## src/rtl/multiword_adder_pkg.sv

```systemverilog
// multiword_adder_pkg: shared FSM state type and default slice geometry
package multiword_adder_pkg;
  localparam int CHUNK_DEF = 32;
  localparam int WORDS_DEF = 4;
  typedef enum logic [1:0] {IDLE, RUN, DONE} state_t;
endpackage

```

## src/rtl/multiword_adder_if.sv

```systemverilog
// multiword_adder_if: operand/result handshake bus; ovf exists only with MULTIWORD_ADDER_OVERFLOW_EN
interface multiword_adder_if import multiword_adder_pkg::*; #(
  parameter int CHUNK = CHUNK_DEF,
  parameter int WORDS = WORDS_DEF
);
  logic in_valid;
  logic in_ready;
  logic [CHUNK*WORDS-1:0] a;
  logic [CHUNK*WORDS-1:0] b;
  logic cin;
  logic sub;
  logic out_valid;
  logic out_ready;
  logic [CHUNK*WORDS-1:0] sum;
  logic cout;
`ifdef MULTIWORD_ADDER_OVERFLOW_EN
  logic ovf;
  modport master (output in_valid, a, b, cin, sub, out_ready, input in_ready, out_valid, sum, cout, ovf);
  modport slave (input in_valid, a, b, cin, sub, out_ready, output in_ready, out_valid, sum, cout, ovf);
`else
  modport master (output in_valid, a, b, cin, sub, out_ready, input in_ready, out_valid, sum, cout);
  modport slave (input in_valid, a, b, cin, sub, out_ready, output in_ready, out_valid, sum, cout);
`endif
endinterface

```

## src/rtl/multiword_adder_prefix.sv

```systemverilog
// PrefixAdder: Kogge-Stone parallel-prefix adder with optional subtract
module PrefixAdder #(
  parameter int WIDTH = 32
) (
  input  logic [WIDTH-1:0] a,
  input  logic [WIDTH-1:0] b,
  input  logic             cin,
  input  logic             sub,
  output logic [WIDTH-1:0] sum,
  output logic             cout
);
  localparam int L = $clog2(WIDTH);
  logic [WIDTH-1:0] bx;
  logic [WIDTH-1:0] pr;
  logic c0;
  assign bx = b ^ {WIDTH{sub}};
  assign pr = a ^ bx;
  assign c0 = cin | sub;
  for (genvar l = 0; l <= L; l++) begin : lv
    logic [WIDTH-1:0] g;
    logic [WIDTH-1:0] p;
    if (l == 0) begin : s0
      // carry-in folded into bit 0 generate so the prefix tree yields carries directly
      assign g = (a & bx) | {{(WIDTH-1){1'b0}}, pr[0] & c0};
      assign p = pr;
    end else begin : sn
      for (genvar i = 0; i < WIDTH; i++) begin : bt
        if (i >= (1 << (l - 1))) begin : mg
          assign g[i] = lv[l-1].g[i] | (lv[l-1].p[i] & lv[l-1].g[i-(1<<(l-1))]);
          assign p[i] = lv[l-1].p[i] & lv[l-1].p[i-(1<<(l-1))];
        end else begin : ps
          assign g[i] = lv[l-1].g[i];
          assign p[i] = lv[l-1].p[i];
        end
      end
    end
  end
  assign sum = pr ^ {lv[L].g[WIDTH-2:0], c0};
  assign cout = lv[L].g[WIDTH-1];
endmodule

```

## src/rtl/multiword_adder.sv

```systemverilog
// multiword_adder: slice-serial wide add/sub over one CHUNK adder; MULTIWORD_ADDER_OVERFLOW_EN adds ovf
module multiword_adder import multiword_adder_pkg::*; #(
  parameter int CHUNK = CHUNK_DEF,
  parameter int WORDS = WORDS_DEF
) (
  input logic clk,
  input logic rst,
  multiword_adder_if.slave bus
);
  localparam int KW = $clog2(WORDS);
  state_t state;
  logic [KW-1:0] k;
  logic [WORDS-1:0][CHUNK-1:0] ra;
  logic [WORDS-1:0][CHUNK-1:0] rb;
  logic [WORDS-1:0][CHUNK-1:0] rs;
  logic carry;
  logic cout_r;
  logic [CHUNK-1:0] s;
  logic co;
  logic last;
  assign last = k == KW'(WORDS - 1);
  PrefixAdder #(.WIDTH(CHUNK)) u_add (
    .a(ra[k]),
    .b(rb[k]),
    .cin(carry),
    .sub(1'b0),
    .sum(s),
    .cout(co)
  );
  assign bus.in_ready = state == IDLE;
  assign bus.out_valid = state == DONE;
  assign bus.sum = rs;
  assign bus.cout = cout_r;
`ifdef MULTIWORD_ADDER_OVERFLOW_EN
  logic ovf_r;
  logic ctop;
  assign ctop = ra[k][CHUNK-1] ^ rb[k][CHUNK-1] ^ s[CHUNK-1];
  assign bus.ovf = ovf_r;
  // signed overflow latched alongside the final slice
  always_ff @(posedge clk or posedge rst)
    if (rst) ovf_r <= 1'b0;
    else if (state == RUN && last) ovf_r <= ctop ^ co;
`endif
  // capture operands (b pre-inverted for subtract), walk slices, hold result until taken
  always_ff @(posedge clk or posedge rst) begin
    if (rst) begin
      state <= IDLE;
      k <= '0;
      ra <= '0;
      rb <= '0;
      rs <= '0;
      carry <= 1'b0;
      cout_r <= 1'b0;
    end else begin
      case (state)
        IDLE: if (bus.in_valid) begin
          ra <= bus.a;
          rb <= bus.sub ? ~bus.b : bus.b;
          carry <= bus.sub | bus.cin;
          k <= '0;
          state <= RUN;
        end
        RUN: begin
          rs[k] <= s;
          carry <= co;
          k <= last ? '0 : k + 1'b1;
          if (last) begin
            cout_r <= co;
            state <= DONE;
          end
        end
        DONE: if (bus.out_ready) state <= IDLE;
        default: state <= IDLE;
      endcase
    end
  end
endmodule

```

## src/flat_wrapper.sv

```systemverilog
// flat-port wrapper written by rule: the top's interface ports become plain ports
module multiword_adder_flat import multiword_adder_pkg::*;
#(
  parameter int CHUNK = CHUNK_DEF,
  parameter int WORDS = WORDS_DEF
)
  (clk, rst, bus_in_valid, bus_a, bus_b, bus_cin, bus_sub, bus_out_ready, bus_in_ready, bus_out_valid, bus_sum, bus_cout);
  multiword_adder_if #(.CHUNK(CHUNK), .WORDS(WORDS)) bus_i ();
  input logic clk;
  input logic rst;
  input wire logic [$bits(bus_i.in_valid)-1:0] bus_in_valid;
  input wire logic [$bits(bus_i.a)-1:0] bus_a;
  input wire logic [$bits(bus_i.b)-1:0] bus_b;
  input wire logic [$bits(bus_i.cin)-1:0] bus_cin;
  input wire logic [$bits(bus_i.sub)-1:0] bus_sub;
  input wire logic [$bits(bus_i.out_ready)-1:0] bus_out_ready;
  output wire logic [$bits(bus_i.in_ready)-1:0] bus_in_ready;
  output wire logic [$bits(bus_i.out_valid)-1:0] bus_out_valid;
  output wire logic [$bits(bus_i.sum)-1:0] bus_sum;
  output wire logic [$bits(bus_i.cout)-1:0] bus_cout;
  assign bus_i.in_valid = bus_in_valid;
  assign bus_i.a = bus_a;
  assign bus_i.b = bus_b;
  assign bus_i.cin = bus_cin;
  assign bus_i.sub = bus_sub;
  assign bus_i.out_ready = bus_out_ready;
  assign bus_in_ready = bus_i.in_ready;
  assign bus_out_valid = bus_i.out_valid;
  assign bus_sum = bus_i.sum;
  assign bus_cout = bus_i.cout;
  multiword_adder #(.CHUNK(CHUNK), .WORDS(WORDS)) u_core (.clk(clk), .rst(rst), .bus(bus_i));
endmodule
```

## config.mk

```make
export PLATFORM = asap7
export DESIGN_NAME = multiword_adder_flat
export DESIGN_NICKNAME = d
export VERILOG_FILES = /design/src/rtl/multiword_adder_pkg.sv /design/src/rtl/multiword_adder_if.sv /design/src/rtl/multiword_adder_prefix.sv /design/src/rtl/multiword_adder.sv /design/src/flat_wrapper.sv
export SDC_FILE = /design/constraint.sdc
export NUM_CORES = 1
export LEC_CHECK = 0
export CAP_MARGIN = 20
export CORE_MARGIN = 2.5
export CORE_UTILIZATION = 56
export CORNER = TC
export DETAILED_ROUTE_END_ITERATION = 16
export DONT_BUFFER_PORTS = 1
export PLACE_DENSITY = 0.74
export REMOVE_ABC_BUFFERS = 1
export SYNTH_ARGS = -nofsm -noshare
export SYNTH_HDL_FRONTEND = slang
export SYNTH_SLANG_ARGS = --single-unit
```

## constraint.sdc

```tcl
# times in ps, capacitances in fF
create_clock -name clk -period 2990 [get_ports clk]
set_input_delay 299 -clock clk [delete_from_list [all_inputs] [get_ports clk]]
set_output_delay 299 -clock clk [all_outputs]
set_load 1 [all_outputs]
```

**Word level (Yosys, flattened, before mapping)**

Cells that the tools add are included.

- Register bits: 390
- Input bits: 262
- Output and inout bits: 131
- Word-level logic and storage cells: 412

- $add $sub $neg: 1
- $lt $le $gt $ge: 2
- Equal/unequal tests: 6
- Mux-type cells: 17
- Bitwise logic cells: 363
- Reduce and logical (&&, ||, !) cells: 7

Operators by type and width:

| kind | number |
|---|---|
| bitwise AND 1 bit | 228 |
| bitwise OR 1 bit | 130 |
| binary-select mux 32 bit (select 2 bit) | 2 |
| bitwise mux 128 bit | 1 |
| two-way mux 128 bit | 1 |
| NOT 128 bit | 1 |
| two-way mux 32 bit | 3 |
| demux 32 bit (select 2 bit) | 1 |
| bitwise XOR 32 bit | 2 |
| bitwise AND 32 bit | 1 |
| bitwise OR 32 x 1 -> 32 bit | 1 |
| two-way mux 2 bit | 5 |
| case mux 2 bit (3 select lines) | 1 |
| AND reduction 2 bit | 3 |
| == test 2 bit, second input constant | 2 |
| != test 2 bit, second input constant | 2 |
| case mux 2 bit (2 select lines) | 1 |
| less-than comparator 2 x 3 -> 1 bit, second input constant | 1 |
| AND reduction 3 bit | 1 |
| adder 2 x 1 -> 2 bit, second input constant | 1 |
| == test 2 x 1 -> 1 bit, second input constant | 1 |
| greater-or-equal comparator 2 x 1 -> 1 bit, second input constant | 1 |
| zero test 2 bit | 1 |
| != test 2 x 1 -> 1 bit, second input constant | 1 |
| 4 further kinds | 4 |

**Logic depth before layout (Yosys ltp)**

Gate-level depths: netlist (run 1).

- Word-level depth: 16
- Mapped depth: 20
- Mapped depth without buffers: 14

**By module**

Synthesis (run 1) repeated with hierarchy kept, for this count alone.

- Cells, all modules: 2538
- Area total of the unflattened synthesis: 356.087 um2

Modules (own cells, without submodules):

| module | instances | cells each | area an instance (um2) | sequential area each (um2) |
|---|---|---|---|---|
| multiword_adder | 1 | 1980 | 296.368 | 147.841 |
| PrefixAdder | 1 | 558 | 59.720 | 0.000 |

**Worst setup path after synthesis (run 1)**

No wires, ideal clock.

- Path type: register -> register
- From: register u_core.k[1]
- To: register u_core.rs, in the netlist u_core.bus.sum[55]
- Library setup time: 24.9 ps
- Arrival: 645.2 ps
- Data required time: 2965.1 ps
- Path slack: 2319.9 ps
- Cell stages (with the launch flop): 21
- Path buffers: 6
- Period minus slack after synthesis: 670.1 ps
- Cell sequence: DFFASRHQNx1 > BUFx6f > BUFx6f > BUFx4f > BUFx4f > BUFx2 > BUFx2 > NAND2x1 > OA211x2 > AO21x1 > FAx1 > INVx1 > OR3x1 > AND4x1 > OA211x2 > OR4x1 > AO31x2 > AO21x2 > AOI21x1 > XNOR2x2 > AOI21x1

- Longest elaborated chain between the ends: 15
- Elaborated cells on any way between the ends: 78
- Those cells by class: 2 x order compare; 7 x mux; 68 x bitwise; 1 x reduce/logical

RTL lines:

| what | RTL line | source |
|---|---|---|
| from (decl) | multiword_adder.sv:12 | `logic [KW-1:0] k;` |
| from (signal assigned) | multiword_adder.sv:66 | `k <= last ? '0 : k + 1'b1;` |
| binary-select mux 32 bit (select 2 bit) (on tied branches) | multiword_adder.sv:23, multiword_adder.sv:24 |  |
| two-way mux 32 bit (on tied branches) | multiword_adder.sv:23, multiword_adder.sv:24 |  |
| bitwise AND 32 bit | multiword_adder_prefix.sv:24 | `assign g = (a & bx) \| {{(WIDTH-1){1'b0}}, pr[0] & c0};` |
| bitwise OR 32 x 1 -> 32 bit | multiword_adder_prefix.sv:24 |  |
| bitwise AND 1 bit | multiword_adder_prefix.sv:29 | `assign g[i] = lv[l-1].g[i] \| (lv[l-1].p[i] & lv[l-1].g[i-(1<<(l-1))]);` |
| bitwise OR 1 bit | multiword_adder_prefix.sv:29 |  |
| bitwise AND 1 bit | multiword_adder_prefix.sv:29 |  |
| bitwise OR 1 bit | multiword_adder_prefix.sv:29 |  |
| bitwise AND 1 bit | multiword_adder_prefix.sv:29 |  |
| bitwise OR 1 bit | multiword_adder_prefix.sv:29 |  |
| bitwise AND 1 bit | multiword_adder_prefix.sv:29 |  |
| bitwise OR 1 bit (2 in a row) | multiword_adder_prefix.sv:29 |  |
| bitwise XOR 32 bit | multiword_adder_prefix.sv:38 | `assign sum = pr ^ {lv[L].g[WIDTH-2:0], c0};` |
| bitwise mux 128 bit (*) | multiword_adder.sv:64 | `rs[k] <= s;` |
| to (signal, indexed assignment) | multiword_adder.sv:64 |  |
| to (decl) | multiword_adder.sv:15 | `logic [WORDS-1:0][CHUNK-1:0] rs;` |

Mark *: on every way between the ends. The rest lies on a longest branch, timed or not. The select of a mux whose other input is x is not followed.
A chain may end at the register's enable or synchronous reset.

**Worst setup path in the final report (run 1)**

- From: register u_core.k[1]
- To: register u_core.rs, in the netlist u_core.bus.sum[87]

Same word-level chain as after synthesis.

==> metrics.txt, run 1 <==
global-route wire length before repair about 12 mm; yosys warns 1; Final Routed Wirelength approximately 8 mm; Clock Path Buffers 3; WL M3 between 3 and 4 mm; TritonCTS clock tree done; worst-margin pin slew about 350 ps; CP startpoint kind flip-flop; Final setup viols 0; critical path class flip-flop to flip-flop; Mapped Cells around 2400; outcome finished with violations; Clock Latency Late Sink about 95 ps; commonest cells after routing, fill and taps aside 390 x DFFASRHQNx1, 390 x TIEHIx1, 313 x NAND2x1; Setup Buffers After CTS 0; layout cell share with drive strength beyond 1 roughly a third; fill cell count 3065; CP startpoint u_core.k[1]$_DFFE_PP0P_; post_cts resized 0; DP Wirelength between 5 and 6 mm; standard-cell rows between 90 and 100; Vias/cell slightly below 8; Worst Path Max Fanout around 170; maximum capacitance violations 0; port bufs 0; largest net degree at the start of global routing approximately 170; Fmax achieved about 1.4 GHz; WP data required 3056 ps; vias in the first global route 19700; Synth Flop Type DFFASRHQNx1; Initial Util 56.6%; Layout Utilization approximately three fifths; clock root cell BUFx8; die height approximately 30 um; Hold Path Origin u_core.rb[73]$_DFFE_PP0P_; synth-to-layout area growth 6.44%; Layout Skew ~11 ps; Routed WL per cell 2.86 um; Tmin final around 740 ps; register bit total from synthesis 390; post-synthesis compound-gate area fraction approximately a quarter; Die X slightly below 30 um; grt ovf 0; M4 wire length 1.23 mm; Pre-antenna DRT Iters 4; Ant. Diodes 0; H-tree depth 1; routability cong. around 0.57; Max Slew Vio Count 48; failing checks slew limit; final hold viol count 0; adder-cell share of the synthesized area under 10%; Worst setup EP type flip-flop; syn avg cell area between 0.1 and 0.15 sq um; Area contributors post-synth DFFASRHQNx1 43%, OA21x2 9.3%, NAND2x1 8.0%; RSZ-0062 raised after global routing false; mapped cell area between 300 and 400 sq um; # DRC 0; vias after detailed routing ~23000; Relative slew margins -10.6%; xor-xnor portion of the synthesized cell area under 10%; multi-input logic area about 170 sq um; Tcrit/Tclk final between 20% and 30%; sequential-to-total area share from yosys stat 43.0%; cell taking the most area after synthesis DFFASRHQNx1; number of distinct library cells after synthesis slightly above 40; post-synth top area share 43.0%; register clock-pin slew on the reported worst setup and hold paths between 15 and 20 ps; Post-synth ARST share 100%; register area between 100 and 150 sq um; Routed Antenna Nets 0; DRT iter0 DRCs between 600 and 700; largest family of logic cells by synthesized area compound AO/OA/AOI/OAI gates; CTS Hold Bufs 0; # nets final roughly 2900; Hold WC Path Type flip-flop to flip-flop; post-synthesis simple-gate area fraction between 15 and 20%; total CTS buffers 23; Crit Reg-Reg Startpoint u_core.k[1]$_DFFE_PP0P_; CP Data Arrival Time 806 ps; clock sinks 390; M2 Wirelength 2.76 mm; Core Footprint slightly above 600 sq um; I/O pin cnt approximately 390; GRT Total Usage between 10% and 20%; Fin Setup TNS 0 ps; Die Area 887 sq um
[area by class of cell]
class                      instances  area share (%)
tap                              182            1.45
multi-input combinational       1577            47.0
sequential                       390            40.4
timing repair buffer              21           0.677
inverter                         257            3.09
clock inverter                     4           0.191
clock buffer                      37            2.57
tie                              390            4.66
[worst paths after layout]
path,endpoint,slack (ps),depth (start not counted)
max,u_core.bus.sum[87]$_DFFE_PP0P_,2250,12
min,u_core.rb[73]$_DFFE_PP0P_,57,1
max reg2reg,u_core.bus.sum[87]$_DFFE_PP0P_,2250,12
min reg2reg,u_core.rb[73]$_DFFE_PP0P_,57,1
max in group asynchronous,u_core.ra[81]$_DFFE_PP0P_,2347,4
min in group asynchronous,u_core.bus.sum[33]$_DFFE_PP0P_,200,1
[critical path: stages, from the launching register on]
cell and delay (ps):
DFFASRHQNx1 60, BUFx10 50, INVx2 132, AO211x2 81
AO211x2 37, AOI22x1 16, OA211x2 42, OR4x1 52
AO31x2 27, AO21x2 31, AOI21x1 45, XNOR2x2 56
AOI21x1 14
[synthesized netlist by cell type (5+ instances only)]
cell and n:
AOI21x1 91, INVx1 255, OR4x1 26, BUFx6f 6
AO211x2 22, OR2x2 33, BUFx2 132, NOR2x1 83
AO221x1 9, MAJx2 26, OA31x2 9, AND2x2 82
AND4x1 5, OAI21x1 11, XNOR2x2 63, AO21x1 177
OA211x2 86, AND3x1 34, OA21x2 312, XOR2x2 129
DFFASRHQNx1 390, AOI211x1 13, NAND2x1 313, AOI22x1 6
OA22x2 5, OR3x1 16, BUFx4f 5, BUFx3 17
[registers in the layout, summed over array words and instances (netlist names)]
signal	count
u_core.state	2
u_core.ra	128
u_core.carry	1
u_core.rb	128
u_core.bus.sum	128
u_core.k	2
u_core.bus.cout	1
[metal layers]
layer	up-vias	GRT usage, %
M1	7986	-
M2	12500	23.8
M3	1701	19.6
M4	297	4.89
M5	4	4.10
M6	2	0
M7	-	0
[through the flow]
stage | setup WS [ps] | hold slack (ps) | instances | cell area (sq um)
floorplan | 1210 | 55.3 | 2614 | 348
finish | 2250 | 56.9 | 2858 | 366
detailed placement | 2246 | 58.0 | 2816 | 356
global placement | 2257 | 57.1 | 2816 | 356
global route | 2220 | 58.4 | 2858 | 366
CTS | 2262 | 57.5 | 2857 | 366
[cells by family (layout without fill, tap and decap cells)]
| logic type | count (synthesis) | in the layout |
|---|---|---|
| other | 1 | 390 |
| AND/OR/NAND/NOR | 602 | 602 |
| buffers and inverters | 418 | 319 |
| flip-flops | 390 | 390 |
| XOR/XNOR | 193 | 193 |
| adder cells (fa/ha/maj) | 28 | 28 |
| AO/OA/AOI/OAI | 754 | 754 |
Power of run 1 is not shown: default switching activity piles up to over one toggle a cycle in this logic, so the estimate is an artifact.
==> run 2, diff against run 1 <==
--- a/config.mk
+++ b/config.mk
@@ -11,7 +11,7 @@
 export CORNER = TC
 export DETAILED_ROUTE_END_ITERATION = 16
 export DONT_BUFFER_PORTS = 1
-export PLACE_DENSITY = 0.74
+export PLACE_DENSITY = 0.77
 export REMOVE_ABC_BUFFERS = 1
 export SYNTH_ARGS = -nofsm -noshare
 export SYNTH_HDL_FRONTEND = slang
==> constraint.sdc (replaced) <==
# times in ps, capacitances in fF
create_clock -name clk -period 650 [get_ports clk]
set_input_delay 65 -clock clk [delete_from_list [all_inputs] [get_ports clk]]
set_output_delay 65 -clock clk [all_outputs]
set_load 1 [all_outputs]
==> run 2 against run 1 <==
The flow now finishes without violations. Register-to-register slack got worse by 2200 ps. Count of clock-buffer cells in the layout fell by 4. First-iteration DRC count rose by 11%. Cell count rose by 14%. Worst setup slack got worse by 2200 ps. Non-clock buffer count rose by 391. Fmax rose by 16%. Worst hold slack got worse by 53 ps. Sequential cell count did not move. Critical path type unchanged. Sequential share of layout area fell by 2.9 points. Clock skew rose by 0.48 ps.
==> metrics.txt, run 2 (synthesis gave the netlist of run 1 again) <==
outcome finished clean (was finished with violations); reg2reg path depth 11 (was 12); worst-margin pin slew 285 ps (was 354 ps); Worst Path Max Fanout 139 (was 171); largest net degree at the start of global routing 150 (was 172); layout cell share with drive strength beyond 1 40.2% (was 31.5%); register clock-pin slew on the reported worst setup and hold paths 17 ps (was 20 ps); worst r2r dst u_core.bus.sum[23]$_DFFE_PP0P_ (was u_core.bus.sum[87]$_DFFE_PP0P_); clock root cell BUFx8 (unchanged); RSZ-0062 raised after global routing false (unchanged); critical path class flip-flop to flip-flop (unchanged); Die Area 887 sq um (unchanged); Ant. Diodes 0 (unchanged); Routed WL per cell 2.67 um (was 2.86 um); final hold viol count 0 (unchanged); routability cong. 0.598 (was 0.568); Reg2Reg Setup Slack 14 ps (was 2250 ps); final setup margin 13.7 ps (was 2250 ps); vias in the first global route 22000 (was 19700); global-route wire length before repair 12.8 mm (was 12.0 mm); Die X 29.8 um (unchanged); Crit Reg-Reg Startpoint u_core.k[1]$_DFFE_PP0P_ (unchanged); dpl ws 44.6 ps (was 2246 ps); final hold slack 4.09 ps (was 56.9 ps); DRT iter0 DRCs 701 (was 632); Layout Skew 11.2 ps (was 10.7 ps); Final Routed Wirelength 8.67 mm (was 8.16 mm); synth-to-layout area growth 14.7% (was 6.44%); GRT Total Usage 11.2% (was 10.6%); post_cts resized 0 (unchanged); Fmax achieved 1.57 GHz (was 1.35 GHz); register area 148 sq um (unchanged); CP bufs+invs 2 (unchanged); Tmin final 636 ps (was 740 ps); port bufs 0 (unchanged); Vias/cell 7.55 (was 7.88); commonest cells after routing, fill and taps aside 390 x DFFASRHQNx1, 390 x TIEHIx1, 383 x BUFx2 (was 390 x DFFASRHQNx1, 390 x TIEHIx1, 313 x NAND2x1); Cells after DPL 2824 (was 2816); delay of the slowest critical-path stage 88 ps (was 132 ps); TritonCTS clock tree done (unchanged); CP most frequent cell AOI21x1; total CTS buffers 22 (was 23); Tcrit/Tclk final 97.9% (was 24.7%); CP Data Arrival Time 702 ps (was 806 ps); Relative slew margins 11.0% (was -10.6%); vias after detailed routing 24500 (was 22500); Worst setup EP type flip-flop (unchanged); worst-path cell chain BUFx24 -> BUFx24 -> OA211x2 -> AOI21x1 -> XNOR2x2 -> AND2x2 -> AND2x2 -> AO221x1 -> AOI21x1 -> XNOR2x2 -> AOI21x1 (was BUFx10 -> INVx2 -> AO211x2 -> AO211x2 -> AOI22x1 -> OA211x2 -> OR4x1 -> AO31x2 -> AO21x2 -> AOI21x1 -> XNOR2x2 -> AOI21x1); maximum capacitance violations 0 (unchanged); DP Wirelength 6.09 mm (was 5.99 mm); # nets final 3314 (was 2924); I/O pin cnt 393 (unchanged); Hold WC Path Type primary input to asynchronous set/reset pin (was flip-flop to flip-flop); # DRC 0 (unchanged); die height 29.8 um (unchanged); CP startpoint kind flip-flop (unchanged); WP data required 716 ps (was 3056 ps); Max Slew Vio Count 0 (was 48); Crit-path slowest cell OA211x2 (was INVx2); Cell Count, Final, Fillers Out 3247 (was 2858); Routed Antenna Nets 0 (unchanged); Core Footprint 608 sq um (unchanged); multi-input logic area 172 sq um (unchanged); H-tree depth 1 (unchanged); Clock Latency Late Sink 96 ps (was 95 ps); Clock Path Buffers 3 (unchanged); grt ovf 0 (unchanged); fill cell count 2814 (was 3065); Initial Util 56.6% (unchanged); CP startpoint u_core.k[1]$_DFFE_PP0P_ (unchanged); Final setup viols 0 (unchanged); standard-cell rows 91 (unchanged); clock sinks 390 (unchanged); Layout Utilization 64.9% (was 60.2%); Pre-antenna DRT Iters 4 (unchanged); Crit path max-delay family compound AO/OA/AOI/OAI gates (unchanged)
==> run 2: cell types whose count changed in the layout (fill, tap and decap cells not counted), sizes merged <==
cell	change
INV	+3
BUF	+387
CKINVDC	-1
==> run 2: worst register-to-register path, delay by kind of cell, from the launching register on <==
family / cells / stage delay (ps)
AOI/OAI and AO/OA: 5 / 295
xor gates and xnor gates: 2 / 107
and+or+nand+nor: 2 / 52
buffers and inverters: 2 / 76
DFF: 1 / 77
==> run 2: area by class of cell <==
| type | count | share of cell area (%) |
|---|---|---|
| Clock buffer | 33 | 2.21 |
| Clock inverter | 6 | 0.140 |
| Inverter | 257 | 2.87 |
| Multi-Input combinational cell | 1577 | 43.6 |
| Sequential cell | 390 | 37.5 |
| Tap cell | 182 | 1.35 |
| Tie cell | 390 | 4.32 |
| Timing Repair Buffer | 412 | 8.06 |
==> run 2: metal layers <==
metal  vias up  wire (um)  track usage [%]
M1        8765          -                -
M2       13500       2880             25.3
M3        1949       4050             22.0
M4         308       1270             4.09
M5           0        465             3.64
M6           0          0                0
M7           -          0                0
==> run 2: through the flow <==
| stage | cell area, sq um | TNS [ps] |
|---|---|---|
| floorplan | 348 | -605878 |
| global placement | 357 | 0 |
| detailed placement | 357 | 0 |
| CTS | 394 | 0 |
| global route | 395 | 0 |
| finish | 395 | 0 |
==> run 2: worst max-delay path by stage <==
stage               slack, ps  cells past startpoint                              to
floorplan               -1130                      3        u_core.rb[0]$_DFFE_PP0P_
global placement           48                     11  u_core.bus.sum[61]$_DFFE_PP0P_
detailed placement         45                     11  u_core.bus.sum[63]$_DFFE_PP0P_
CTS                        39                     11  u_core.bus.sum[95]$_DFFE_PP0P_
global route                5                     12  u_core.bus.sum[61]$_DFFE_PP0P_
finish                     14                     11  u_core.bus.sum[23]$_DFFE_PP0P_
==> run 2: timing repair <==
item	4_1_cts	5_1_grt
hold buffers	377	5
setup endpoints to repair	0	51
setup buffers	0	1
endpoints found under the hold margin	307	12
Power of run 2 is left out for the same reason.
==> run 3, diff against run 2 <==
--- a/config.mk
+++ b/config.mk
@@ -15,4 +15,6 @@
 export REMOVE_ABC_BUFFERS = 1
 export SYNTH_ARGS = -nofsm -noshare
 export SYNTH_HDL_FRONTEND = slang
+export SYNTH_HIERARCHICAL = 1
+export SYNTH_MINIMUM_KEEP_SIZE = 0
 export SYNTH_SLANG_ARGS = --single-unit
==> run 3 against run 2 <==
The flow now finishes with violations (setup timing). Area after synthesis grew 3.5%. Critical path depth grew 5. Sequential share of layout area shrank 1.2 points. Core utilization grew 0.21 points. Design area grew 3.2%. Count of clock-buffer cells in the layout shrank 2. Register-to-register slack lost 32 ps. Clock skew grew 1.2 ps. Fmax shrank 4.8%. Global-route usage grew 0.091 points. Sequential cell count is the same. Critical path type unchanged. Highest routed layer is now M7.
==> metrics.txt, run 3 <==
syn avg cell area 0.140 sq um (was 0.144 sq um); number of distinct library cells after synthesis 40 (was 41); post-synthesis simple-gate area fraction 15.5% (was 15.6%); Tmin final 668 ps (was 636 ps); Final Routed Wirelength 9.03 mm (was 8.67 mm); Initial Util 57.0% (was 56.6%); global-route wire length before repair 13.5 mm (was 12.8 mm); Core Footprint 625 sq um (was 608 sq um); DRT iter0 DRCs 877 (was 701); # nets final 3463 (was 3314); Die Area 913 sq um (was 887 sq um); Fin Setup TNS -250 ps (was 0 ps); hold path cells 3; Vias/cell 7.60 (was 7.55); largest family of logic cells by synthesized area compound AO/OA/AOI/OAI gates (unchanged); post-synth top area share 41.5% (was 43.0%); maximum capacitance violations 0 (unchanged); cell taking the most area after synthesis DFFASRHQNx1 (unchanged); Clock Latency Late Sink 98 ps (was 96 ps); Crit-path slowest cell DFFASRHQNx1 (was OA211x2); Routed WL per cell 2.62 um (was 2.67 um); Hold Path Origin bus_a[15]; multi-input logic area 183 sq um (was 172 sq um); grt ovf 0 (unchanged); worst-margin pin slew 300 ps (was 285 ps); CP startpoint u_core/k[0]$_DFFE_PP0P_ (was u_core.k[1]$_DFFE_PP0P_); Mapped Cells 2538 (was 2386); Worst Path Max Fanout 60 (was 139); yosys warns 34 (was 1); Crit path max-delay family compound AO/OA/AOI/OAI gates (unchanged); # DRC 0 (unchanged); register clock-pin slew on the reported worst setup and hold paths 18 ps (was 17 ps); largest net degree at the start of global routing 130 (was 150); die height 30.2 um (was 29.8 um); reg2reg path depth 16 (was 11); Clock Path Buffers 3 (unchanged); Layout Skew 12.4 ps (was 11.2 ps); Crit Reg-Reg Startpoint u_core/k[0]$_DFFE_PP0P_ (was u_core.k[1]$_DFFE_PP0P_); sequential-to-total area share from yosys stat 41.5% (was 43.0%); TritonCTS clock tree done (unchanged); vias after detailed routing 26200 (was 24500); RSZ-0062 raised after global routing false (unchanged); register area 148 sq um (unchanged); Post-synth ARST share 100% (unchanged); outcome finished with violations (was finished clean); Pre-antenna DRT Iters 4 (unchanged); commonest cells after routing, fill and taps aside 429 x OA21x2, 428 x NAND2x1, 390 x DFFASRHQNx1, 390 x TIEHIx1, 389 x BUFx2 (was 390 x DFFASRHQNx1, 390 x TIEHIx1, 383 x BUFx2); Setup Buffers After CTS 0 (unchanged); mapped cell area 356 sq um (was 344 sq um); Fmax achieved 1.50 GHz (was 1.57 GHz); Ant. Diodes 0 (unchanged); worst-path cell chain BUFx6f -> INVx3 -> BUFx10 -> OAI21x1 -> AO21x1 -> XOR2x2 -> FAx1 -> INVx1 -> AND4x1 -> AOI21x1 -> OA211x2 -> OA221x2 -> OR2x2 -> OAI21x1 -> XNOR2x1 -> OA21x2 (was BUFx24 -> BUFx24 -> OA211x2 -> AOI21x1 -> XNOR2x2 -> AND2x2 -> AND2x2 -> AO221x1 -> AOI21x1 -> XNOR2x2 -> AOI21x1); xor-xnor portion of the synthesized cell area 10.0% (was 9.00%); clock sinks 390 (unchanged); synth-to-layout area growth 14.3% (was 14.7%); most common cell in the synthesized netlist OA21x2 (was DFFASRHQNx1); post-synthesis compound-gate area fraction 25.6% (was 24.3%); CP startpoint kind flip-flop (unchanged); Routed Antenna Nets 0 (unchanged); Hold WC Path Type primary input to flip-flop (was primary input to asynchronous set/reset pin); clock root cell BUFx8 (unchanged); WP data required 720 ps (was 716 ps); critical path class flip-flop to flip-flop (unchanged); Area contributors post-synth DFFASRHQNx1 42%, OA21x2 12%, NAND2x1 11% (was DFFASRHQNx1 43%, OA21x2 9.3%, NAND2x1 8.0%); I/O pin cnt 393 (unchanged); gr busiest metal M2 (unchanged); H-tree depth 1 (unchanged); DP Wirelength 6.25 mm (was 6.09 mm); fill cell count 2938 (was 2814); failing checks setup timing; total CTS buffers 22 (unchanged); port bufs 0 (unchanged); Die X 30.2 um (was 29.8 um); final hold viol count 0 (unchanged); routability cong. 0.576 (was 0.598); standard-cell rows 92 (was 91); Post-synth top cells 429 x OA21x2, 428 x NAND2x1, 390 x DFFASRHQNx1, 251 x INVx1, 216 x AO21x1 (was 390 x DFFASRHQNx1, 313 x NAND2x1, 312 x OA21x2, 255 x INVx1, 177 x AO21x1); M2 Resource Use GR 26.2% (was 25.3%); worst r2r dst u_core/bus.sum[88]$_DFFE_PP0P_ (was u_core.bus.sum[23]$_DFFE_PP0P_); post_cts resized 0 (unchanged); Synth Flop Type DFFASRHQNx1 (unchanged); final setup margin -18.3 ps (was 13.7 ps); Worst setup EP type flip-flop (unchanged); CP most frequent cell OAI21x1 (was AOI21x1); M2 Wirelength 3.08 mm (was 2.88 mm); CP bufs+invs 4 (was 2); WL M3 4.15 mm (was 4.05 mm); M4 track demand over resource 4.18% (was 4.09%); GRT Total Usage 11.3% (was 11.2%); Tcrit/Tclk final 103% (was 97.9%); Final setup viols 38 (was 0); Reg2Reg Setup Slack -18 ps (was 14 ps); Relative slew margins 6.17% (was 11.0%); most common cell after layout, fill and taps aside OA21x2; M3 usage in global routing 21.5% (was 22.0%); CP Data Arrival Time 738 ps (was 702 ps); delay of the slowest critical-path stage 60 ps (was 88 ps); vias in the first global route 23500 (was 22000); adder-cell share of the synthesized area 0.115% (was 1.11%); register bit total from synthesis 390 (unchanged); layout cell share with drive strength beyond 1 40.2% (about the same); Hold Path End u_core/ra[15]$_DFFE_PP0P_; Max Slew Vio Count 0 (unchanged); M4 wire length 1.29 mm (was 1.27 mm)
## run 3: changes by cell type in the layout (fill, tap and decap cells not counted), sizes merged, moves of 22 or more
cell and change:
NAND2 +116, AO211 -22, OA21 +117, AO221 +40, OR2 +38, OAI21 +62, NOR2 -61, XNOR2 +24
AOI21 -81, AO21 +38, AND2 -46, MAJ -26
## run 3: worst max-delay path by stage
stage | to | slack, ps | depth (start not counted)
2_1_floorplan | u_core/bus.sum[56]$_DFFE_PP0P_ | -909 | 15
3_3_place_gp | u_core/carry$_DFFE_PP0P_ | 48 | 17
3_5_place_dp | u_core/carry$_DFFE_PP0P_ | 48 | 17
4_1_cts | u_core/bus.sum[88]$_DFFE_PP0P_ | 39 | 16
5_1_grt | u_core/bus.sum[88]$_DFFE_PP0P_ | 11 | 16
6_report | u_core/bus.sum[88]$_DFFE_PP0P_ | -18 | 16
## run 3: through the flow
stage / util [%] / hold WS, ps / setup WS (ps) / cells / area (sq um)
2_1_floorplan: - / 55.2 / -909 / 2758 / 359
3_3_place_gp: 59.1 / 58.3 / 48.5 / 3017 / 369
3_5_place_dp: 59.1 / 58.2 / 47.9 / 3017 / 369
4_1_cts: 65.0 / 0.300 / 39.0 / 3440 / 406
5_1_grt: 65.1 / 0.123 / 11.2 / 3446 / 407
6_report: 65.1 / 6.23 / -18.3 / 3446 / 407
## run 3: kinds of logic after synthesis
family / Yosys count
compound gates: 874
xor+xnor: 222
fa+ha+maj: 2
buf+inv: 427
flops: 390
other cells: 2
simple gates: 621
## run 3: area by class of cell
| class | instances | area share, % |
|---|---|---|
| clock buffer | 31 | 2.04 |
| clock inverter | 9 | 0.229 |
| tie | 396 | 4.25 |
| timing repair buffer | 417 | 7.94 |
| multi-input combinational | 1719 | 44.8 |
| inverter | 253 | 2.74 |
| sequential | 390 | 36.3 |
| tap | 231 | 1.65 |
## run 3: per-layer routing
| metal | up-vias | part of all wire, % |
|---|---|---|
| M1 | 9260 | - |
| M2 | 14400 | 34 |
| M3 | 2260 | 46 |
| M4 | 297 | 14 |
| M5 | 2 | 5.7 |
| M6 | 2 | 0 |
| M7 | - | 0.011 |
## run 3: repair_timing
action / 4_1_cts / 5_1_grt
hold buffers: 383 / 5
setup endpoints to repair: 0 / 0
endpoints found under the hold margin: 329 / 6
## run 3: tightest hold or removal path, cell delays in order
cell and delay [ps]:
BUFx2 15, OA21x2 22, BUFx2 17
Power of run 3 is left out for the same reason.
